<file path="src/rtl/mips_pkg.sv">
// mips_pkg: arbitration mode constants and small index helpers shared by arbiters.
package mips_pkg;
  localparam int ARB_FIXED = 0;
  localparam int ARB_RR    = 1;
  function automatic int wrap_inc(int idx, int n);
    return (idx == n - 1) ? 0 : idx + 1;
  endfunction
endpackage

</file>
<file path="src/rtl/rr_grant.sv">
// rr_grant: combinational round-robin / fixed-priority grant, one-hot plus binary index.
module rr_grant
  import mips_pkg::*;
#(
  parameter  int NUM_IN  = 4,
  parameter  int RR_MODE = ARB_RR,
  localparam int SEL_W   = $clog2(NUM_IN)
) (
  input  logic [NUM_IN-1:0] req_i,
  input  logic [SEL_W-1:0]  ptr_i,
  output logic [NUM_IN-1:0] gnt_o,
  output logic [SEL_W-1:0]  idx_o,
  output logic              any_o
);
  logic [NUM_IN-1:0] upper;
  logic [SEL_W-1:0]  up_idx;
  logic [SEL_W-1:0]  lo_idx;
  // Requests at or above ptr win first; otherwise wrap to the lowest request.
  always_comb begin
    upper  = '0;
    up_idx = '0;
    lo_idx = '0;
    for (int i = NUM_IN - 1; i >= 0; i--) begin
      upper[i] = req_i[i] & ((RR_MODE == ARB_FIXED) || (i >= int'(ptr_i)));
      if (req_i[i]) lo_idx = SEL_W'(i);
      if (upper[i]) up_idx = SEL_W'(i);
    end
  end
  assign any_o = |req_i;
  assign idx_o = |upper ? up_idx : lo_idx;
  assign gnt_o = any_o ? NUM_IN'(1) << idx_o : '0;
endmodule

</file>
<file path="src/rtl/rr_arb_mux.sv">
// rr_arb_mux: N:1 arbitrated data selector with valid/ready handshake and one output register.
module rr_arb_mux
  import mips_pkg::*;
#(
  parameter  int WIDTH   = 32,
  parameter  int NUM_IN  = 4,
  parameter  int RR_MODE = ARB_RR,
  localparam int SEL_W   = $clog2(NUM_IN)
) (
  input  logic                    clk,
  input  logic                    rst_n,
  input  logic [NUM_IN-1:0]       in_valid,
  input  logic [NUM_IN*WIDTH-1:0] in_data,
  output logic [NUM_IN-1:0]       in_ready,
  output logic                    out_valid,
  output logic [WIDTH-1:0]        out_data,
  output logic [SEL_W-1:0]        out_sel,
  input  logic                    out_ready
);
  logic              out_valid_q, out_valid_d;
  logic [WIDTH-1:0]  out_data_q, out_data_d;
  logic [SEL_W-1:0]  out_sel_q, out_sel_d;
  logic [SEL_W-1:0]  ptr_q, ptr_d;
  logic [NUM_IN-1:0] gnt_oh;
  logic [SEL_W-1:0]  gnt_idx;
  logic              any_req;
  logic              load;
  logic              fire;

  rr_grant #(.NUM_IN(NUM_IN), .RR_MODE(RR_MODE)) u_grant (
    .req_i (in_valid),
    .ptr_i (ptr_q),
    .gnt_o (gnt_oh),
    .idx_o (gnt_idx),
    .any_o (any_req)
  );

  assign load     = ~out_valid_q | out_ready;
  assign fire     = load & any_req;
  // rst_n gates ready so no upstream beat is consumed while held in reset.
  assign in_ready = (load & rst_n) ? gnt_oh : '0;

  always_comb begin
    out_valid_d = load ? any_req : out_valid_q;
    out_data_d  = fire ? in_data[int'(gnt_idx)*WIDTH +: WIDTH] : out_data_q;
    out_sel_d   = fire ? gnt_idx : out_sel_q;
    ptr_d       = (fire && RR_MODE == ARB_RR) ? SEL_W'(wrap_inc(int'(gnt_idx), NUM_IN)) : ptr_q;
  end

  always_ff @(posedge clk or negedge rst_n) begin
    if (!rst_n) begin
      out_valid_q <= 1'b0;
      out_data_q  <= '0;
      out_sel_q   <= '0;
      ptr_q       <= '0;
    end else begin
      out_valid_q <= out_valid_d;
      out_data_q  <= out_data_d;
      out_sel_q   <= out_sel_d;
      ptr_q       <= ptr_d;
    end
  end

  assign out_valid = out_valid_q;
  assign out_data  = out_data_q;
  assign out_sel   = out_sel_q;
endmodule

</file>
<file path="config.mk">
export PLATFORM = ihp-sg13g2
export DESIGN_NAME = rr_arb_mux
export DESIGN_NICKNAME = d
export VERILOG_FILES = /design/src/rtl/mips_pkg.sv /design/src/rtl/rr_grant.sv /design/src/rtl/rr_arb_mux.sv
export SDC_FILE = /design/constraint.sdc
export NUM_CORES = 1
export LEC_CHECK = 0
export BUFFER_PORTS_ARGS = -buffer_cell sg13g2_buf_2
export CORE_MARGIN = 35
export CORE_UTILIZATION = 32
export DETAILED_ROUTE_END_ITERATION = 6
export HOLD_SLACK_MARGIN = 0.02
export PLACE_DENSITY = 0.71
export SYNTH_ARGS = -nofsm -noshare
export SYNTH_HDL_FRONTEND = slang
export SYNTH_SLANG_ARGS = --single-unit
</file>
<file path="constraint.sdc">
create_clock -name clk -period 1.8 [get_ports clk]
set_input_delay 0.54 -clock clk [delete_from_list [all_inputs] [get_ports clk]]
set_output_delay 0.54 -clock clk [all_outputs]
set_load 0.01 [all_outputs]
</file>
# Word level (Yosys, flattened, before mapping)

Index checks and enable logic that the tools add are counted.
W data, S select, Z words.

Register bits: 37
Latch bits: 0
Memory bits (read-only): 0
Memory bits (writable): 0
Input port bits: 135
Memories: 0

Equality and inequality tests: 1
Muxes and demuxes: 11
Add/sub/neg operators: 1
$mul: 0
Order comparisons: 3
Divide/modulo/power cells: 0
Shifts and indexed selects: 2
Bitwise gates (word level): 7
Reductions and logical operators: 2

Operator list:

| cell                  | count |
|---|---|
| $shiftx A128 B8 Y32   | 1 |
| $mux W2               | 9 |
| $mux W4               | 2 |
| $reduce_or A4 Y1      | 2 |
| $and A1 B1 Y1         | 5 |
| $ge A1 B2 Y1 const A  | 2 |
| $shl A1 B2 Y4 const A | 1 |
| $add A2 B1 Y2 const B | 1 |
| $eq A2 B1 Y1 const B  | 1 |
| $ge A2 B2 Y1 const A  | 1 |
| $not A1 Y1            | 1 |
| $or A1 B1 Y1          | 1 |

# Longest topological paths before layout

Gate-level depths: netlist of run 1.

Depth in word-level cells: 9
Gate-level depth with buffers: 7
Depth with buffers taken out: 5

# Hierarchy

Synthesis of run 1 repeated with hierarchy kept, for this count alone.

Cell total of the unflattened synthesis: 162
Area total of the unflattened synthesis: 4510.6 µm²

Modules (own cells, without submodules):

| module     | times used | area an instance (µm²) | cells each |
|---|---|---|---|
| rr_arb_mux | 1          | 4193.1                 | 127 |
| rr_grant   | 1          | 317.5                  | 35 |

# Least setup slack after synthesis of run 1

OpenSTA, ideal clock, no wires.

Path kind: in2out
From: input port in_valid[0]
To: output port in_ready[0]
Arrival: 1.189 ns
Path slack: 0.071 ns
Stages: 7
Buffers on the path: 2
Cell sequence: and2_1 -> a21oi_1 -> o21ai_1 -> buf_8 -> buf_16 -> inv_1 -> nor3_1

Word-level cells in the longest chain between the ends: 6
Elaborated cells between the ends (all ways): 9

RTL lines:

| element                                     | line                           | source |
|---|---|---|
| start: declaration                          | rr_arb_mux.sv:12               | `input logic [NUM_IN-1:0] in_valid,` |
| $and A1 B1 Y1                               | rr_grant.sv:24                 | `upper[i] = req_i[i] & ((RR_MODE == ARB_FIXED) \|\| (i >= int'(ptr_i)));` |
| $reduce_or A4 Y1 or $mux W2 (tied branches) | rr_grant.sv:30, rr_grant.sv:26 |  |
| $mux W2                                     | rr_grant.sv:30                 | `assign idx_o = \|upper ? up_idx : lo_idx;` |
| $shl A1 B2 Y4                               | rr_grant.sv:31                 | `assign gnt_o = any_o ? NUM_IN'(1) << idx_o : '0;` |
| $mux W4 *                                   | rr_grant.sv:31                 |  |
| $mux W4 *                                   | rr_arb_mux.sv:41               | `assign in_ready = (load & rst_n) ? gnt_oh : '0;` |
| end: declaration                            | rr_arb_mux.sv:14               | `output logic [NUM_IN-1:0] in_ready,` |

Mark *: on every way between the ends. The rest lies on a longest branch, timed or not.

# Final worst setup path of run 1

From: input port in_valid[0]
To: output port in_ready[2]

The elaborated chain is that of the path after synthesis.

==> reports/metrics.yaml, run 1 <==
status: "complete, no violations"
clkTransAtPathRegs_ns: 0.04
drv_fanout: 0
drc: 0
via_count: 2983
synth_xor_area_share_pct: 0
synth_area_um2: 4770
avgSynthCellArea_um2: 17.2
drive_gt1_share_pct: 45.8
root_buffer: "buf_4"
cpMostUsedCell: "buf_2"
setup_tns_ns: 0
synth.mux.area_fraction_pct: 0
syn_nets: 412
grt_pass1_vias: 3120
die_w_um: 192
synth-compound-area-share_pct: 29.3
cts_sinks: 37
synth_comb_area_leader: "compound AO/OA/AOI/OAI gates"
final_cell_mix: "buf_2, buf_1, inv_1, dfrbpq_1, a221oi_1"
crit_type: "input port to primary output"
synth_seq_area_share_pct: 38.0
grtUsageTotal_pct: 6.28
ios: 174
initial_core_util_pct: 33.4
cp.arrival_ns: 1.21
grt_max_degree: 9
wl_per_cell_um: 36.7
worstMarginPinSlew_ns: 0.241
worstReg2RegEnd: "out_data[14]"
fin_area_um2: 6360
port_buffers: 173
finalCritPeriodShare_pct: 97.1
tritoncts: "done"
rsz0062_at_grt: "false"
clk_latency_ns: 0.23
dpl.hpwl_mm: 15.5
reg2regPathDepth: 7
hold_viol: 0
die-area_um2: 36900
crit_slowest_cell: "a221oi_1"
synth_top_flop_cell: "dfrbpq_1"
crit_fanout: 5
totalWireLength_mm: 17.9
htree_levels: 3
p_total_w: 0.00259
crit_buf_inv: 3
synth_cells: 277
layout.nets: 621
report.final.slew_viol_count: 0
yosys_register_bits: 37
initialDrtViolationCount: 185
clk_path_buf_depth: 2
fillers: 892
grt_first_pass_wirelength_mm: 24.8
critPathTopFamily: "buffers and inverters"
relSlewSlack_pct: 90.4
max_freq_mhz: 572
die_y_um: 192
synthSimpleGateAreaFrac_pct: 14.9
vias_per_cell: 6.13
core_um2: 14300
cp.depth: 7
reg2reg_from: "ptr_q[1]"
placed_cells: 474
p_leak_nw: 533
final_common_cell: "buf_2"
cap_violations: 0
synthDistinctLibCells: 26
num_rows: 31
powerDensity_nw_per_um2: 407
areaGrowthSynthToFinish_pct: 33.4
fin_crit_ns: 1.75
nWellTaps: 0
place_congestion: 0.597
finalSetupViolCount: 0
dpl_cell_area_um2: 6190
crit_end: "in_ready[2]"
ys_warn_count: 1
peakVddDrop_mv: 5.04
drtPass1Iterations: 4
ant_nets: 0
n_antenna_cell: 0
stdcell_count: 487
crit_path_cell_trace: "buf_2, buf_2, nor3_2, a221oi_1, nand2b_2, nor2_1, buf_2"
cp-startpoint: "in_valid[0]"
skew_ns: 0.00457
gr-total-overflow: 0
r2r_setup_slack_ns: 0.35
hold_class: "flop to flop"
antenna_found_initial: 0
slowest_delay_ns: 0.16
startpoint_type: "input port"
worst_ep_required_time_ns: 1.26
setup.worst_path.end_class: "primary output"
cts_buffers: 9
[what timing repair did]
action,CTS,global route
endpoints found under the setup margin,0,1
setup buffers,0,1
resized for setup,0,3
hold buffers,0,0
[power breakdown]
group | switching, W | internal (W)
clock network | 0.000205 | 0.000188
registers | 0.0000598 | 0.00131
logic | 0.000438 | 0.000382
[area by class of cell]
class	instances	area, um^2	area share [%]
Clock inverter	3	16.3	0.257
Timing Repair Buffer	229	2080	32.7
Sequential cell	37	1810	28.5
Inverter	37	201	3.17
Multi-Input combinational cell	172	2120	33.4
Clock buffer	9	131	2.05
[layer usage]
| metal | part of all wire [%] | GRT usage [%] | wire length (um) | up-vias |
|---|---|---|---|---|
| Metal5 | 0 | 0 | 0 | - |
| Metal4 | 1.1 | 0 | 190 | 0 |
| Metal3 | 48 | 10.8 | 8540 | 46 |
| Metal2 | 51 | 14.7 | 9150 | 1423 |
| Metal1 | - | - | - | 1514 |
[Yosys cell counts (2+ instances only)]
library cell / count / area share, %
a22oi_1: 32 / 7.3
nand2b_1: 5 / 0.95
dfrbpq_1: 37 / 38
nor2_1: 4 / 0.61
o21ai_1: 7 / 1.3
nand3_1: 2 / 0.38
buf_8: 18 / 8.9
a221oi_1: 33 / 10
a21o_1: 3 / 0.80
a21oi_2: 21 / 6.4
and4_1: 32 / 9.7
buf_16: 3 / 2.9
nand2_1: 3 / 0.46
buf_2: 3 / 0.57
a21oi_1: 18 / 3.4
inv_1: 37 / 4.2
nor2_2: 2 / 0.46
buf_1: 6 / 0.91
nor3_1: 4 / 0.76
[flip-flops by register name, indices dropped and copies added (netlist names)]
signal and flops:
out_data 32, ptr_q 2, out_sel 2, out_valid 1
[worst reg2reg max path: cells and delay by family (launching register included)]
| kind | cells | stage delay [ns] |
|---|---|---|
| and+or+nand+nor | 1 | 0.19 |
| AOI/OAI and AO/OA | 3 | 0.33 |
| buffers and inverters | 3 | 0.59 |
| DFF | 1 | 0.22 |
[logic make-up after synthesis]
| kind of cell | Yosys count |
|---|---|
| flops | 37 |
| simple gates | 58 |
| buf+inv | 68 |
| compound gates | 114 |
[how the worst min path moves through the flow]
stage | cells after the start | endpoint | from
global route | 2 | out_data[8] | out_data[8]
global placement | 2 | out_data[12] | out_data[12]
detailed placement | 2 | out_data[8] | out_data[8]
finish | 2 | out_data[26] | out_data[26]
floorplan | 2 | out_data[6] | out_data[6]
CTS | 2 | out_data[14] | out_data[14]
[metrics by stage]
stage	utilization (%)	hold WS, ns	worst slack [ns]
4_1_cts	44.4	0.301	0.0453
2_1_floorplan	-	0.299	0.0709
3_5_place_dp	43.3	0.287	-0.0187
5_1_grt	44.5	0.310	0.00134
3_3_place_gp	43.3	0.284	0.0324
6_report	44.5	0.298	0.0522
Power figures use the tool's default switching activity.
==> run 2: changes to the inputs <==
==> constraint.sdc (replaced) <==
create_clock -name clk -period 1.8 [get_ports clk]
set_input_delay 0.18 -clock clk [delete_from_list [all_inputs] [get_ports clk]]
set_output_delay 0.18 -clock clk [all_outputs]
set_load 0.01 [all_outputs]
==> run 2 against run 1 <==
Net effect: core utilization is 0.69 points lower; via count is 3.4% lower; cell count is 0.62% lower; non-clock buffer count is 3 lower; critical path depth is 1 higher; die area stayed put; critical endpoint is now in_ready[0].
==> reports/metrics.yaml, run 2 (synthesis gave the netlist of run 1 again) <==
place_congestion: 0.599
reg2regPathDepth: 7
finalCritPeriodShare_pct: 84.7
p_leak_nw: 534
grtUsagemetal4_pct: 0
drtPass1Iterations: 4
dpl.hpwl_mm: 15.3
final_cell_mix: "buf_2, buf_1, inv_1, dfrbpq_1, a221oi_1"
root_buffer: "buf_4"
ios: 174
tritoncts: "done"
clk_path_buf_depth: 2
antenna_found_initial: 0
fin_area_um2: 6260
cp.arrival_ns: 1.35
port_buffers: 173
worstMarginPinSlew_ns: 0.273
power.share.clock_pct: 15.6
cts_resized: 0
hold_viol: 0
grt_max_degree: 9
ant_nets: 0
clkTransAtPathRegs_ns: 0.04
grt_pass1_vias: 3111
crit_type: "flop to primary output"
fin_crit_ns: 1.53
p_comb_share_pct: 30.9
wl_metal3_mm: 8.42
setup_tns_ns: 0
die_w_um: 192
finalSetupViolCount: 0
hold_start: "in_data[68]"
startpoint_type: "flop"
skew_ns: 0.00469
num_rows: 31
htree_levels: 3
r2r_setup_slack_ns: 0.31
worst_ep_required_time_ns: 1.62
swShare_pct: 27.2
fillers: 917
setup.worst_path.end_class: "primary output"
largest_reg_flops: 32
areaGrowthSynthToFinish_pct: 31.3
metal3_usage_pct: 10.7
internal_power_w: 0.00187
n_antenna_cell: 0
core_um2: 14300
grt_first_pass_wirelength_mm: 24.8
hold_path_depth: 3
gr-total-overflow: 0
relSlewSlack_pct: 89.1
drive_gt1_share_pct: 45.0
nWellTaps: 0
busiest_layer: "Metal2"
drv_fanout: 0
final_common_cell: "buf_2"
totalWireLength_mm: 17.7
rsz0062_at_grt: "false"
wl_metal4_um: 240
hold_class: "input port to flop"
grtUsageTotal_pct: 6.28
report.final.slew_viol_count: 0
die_y_um: 192
wl_per_cell_um: 36.5
clk_latency_ns: 0.23
crit_fanout: 8
max_freq_mhz: 656
vias_per_cell: 5.95
dpl_cell_area_um2: 6110
reg2reg_from: "ptr_q[1]"
initialDrtViolationCount: 172
pwr-share-seq_pct: 53.6
initial_core_util_pct: 33.4
layout.nets: 618
cts-hold-fix-buffers: 0
peakVddDrop_mv: 5.19
drc: 0
status: "complete, no violations"
via_count: 2881
cap_violations: 0
cts_buffers: 9
wl_metal2_mm: 9.00
grt.metal2_usage_pct: 14.9
switchingPower_w: 0.000697
postCtsSetupBuffers: 0
die-area_um2: 36900
cts_sinks: 37
powerDensity_nw_per_um2: 409
whs_endpoint: "out_data[4]"
worstReg2RegEnd: "out_data[14]"
-- run 2: final cells by class --
cell class,instances,area [um^2],share of cell area (%)
timing repair buffer,226,1990,31.8
inverter,37,201,3.22
sequential,37,1810,28.9
multi-input combinational,172,2110,33.7
clock buffer,9,131,2.09
clock inverter,3,16.3,0.261
-- run 2: worst max path at each step --
stage	depth (start not counted)	slack [ns]	start	end
3_3_place_gp	7	0.39	ptr_q[1]	out_data[14]
4_1_cts	8	0.27	ptr_q[1]	in_ready[0]
5_1_grt	6	0.12	ptr_q[1]	in_ready[1]
2_1_floorplan	7	0.73	ptr_q[0]	in_ready[0]
3_5_place_dp	8	0.29	in_valid[2]	out_data[24]
6_report	8	0.27	ptr_q[1]	in_ready[0]
-- run 2: worst max-delay path, stage by stage (launching register included) --
cell and delay (ns):
dfrbpq_1 0.20, buf_1 0.16, and2_1 0.14, a21oi_1 0.07, o21ai_1 0.11, buf_2 0.16, inv_1 0.05, nor3_1 0.11
buf_2 0.11
-- run 2: metal layers --
layer	part of all wire, %	vias up
Metal5	0	-
Metal3	48	50
Metal2	51	1328
Metal4	1.4	0
Metal1	-	1503
-- run 2: power by group through the flow --
stage               combinational [W]  clock, W  sequential (W)
finish                       0.000792  0.000399         0.00137
global route                 0.000877  0.000449         0.00138
CTS                          0.000796  0.000413         0.00137
detailed placement           0.000795         0         0.00138
global placement             0.000782         0         0.00138
floorplan                    0.000507         0         0.00141
-- run 2: stage by stage --
stage          util, %  power, W  setup WS [ns]  hold slack [ns]  std cells
6_report          43.8   0.00256          0.275            0.145        484
5_1_grt           43.8   0.00271          0.124            0.117        484
4_1_cts           43.8   0.00258          0.267            0.133        484
3_5_place_dp      42.8   0.00218          0.291            0.290        472
3_3_place_gp      42.8   0.00216          0.386            0.285        472
2_1_floorplan        -   0.00192          0.727            0.277        277
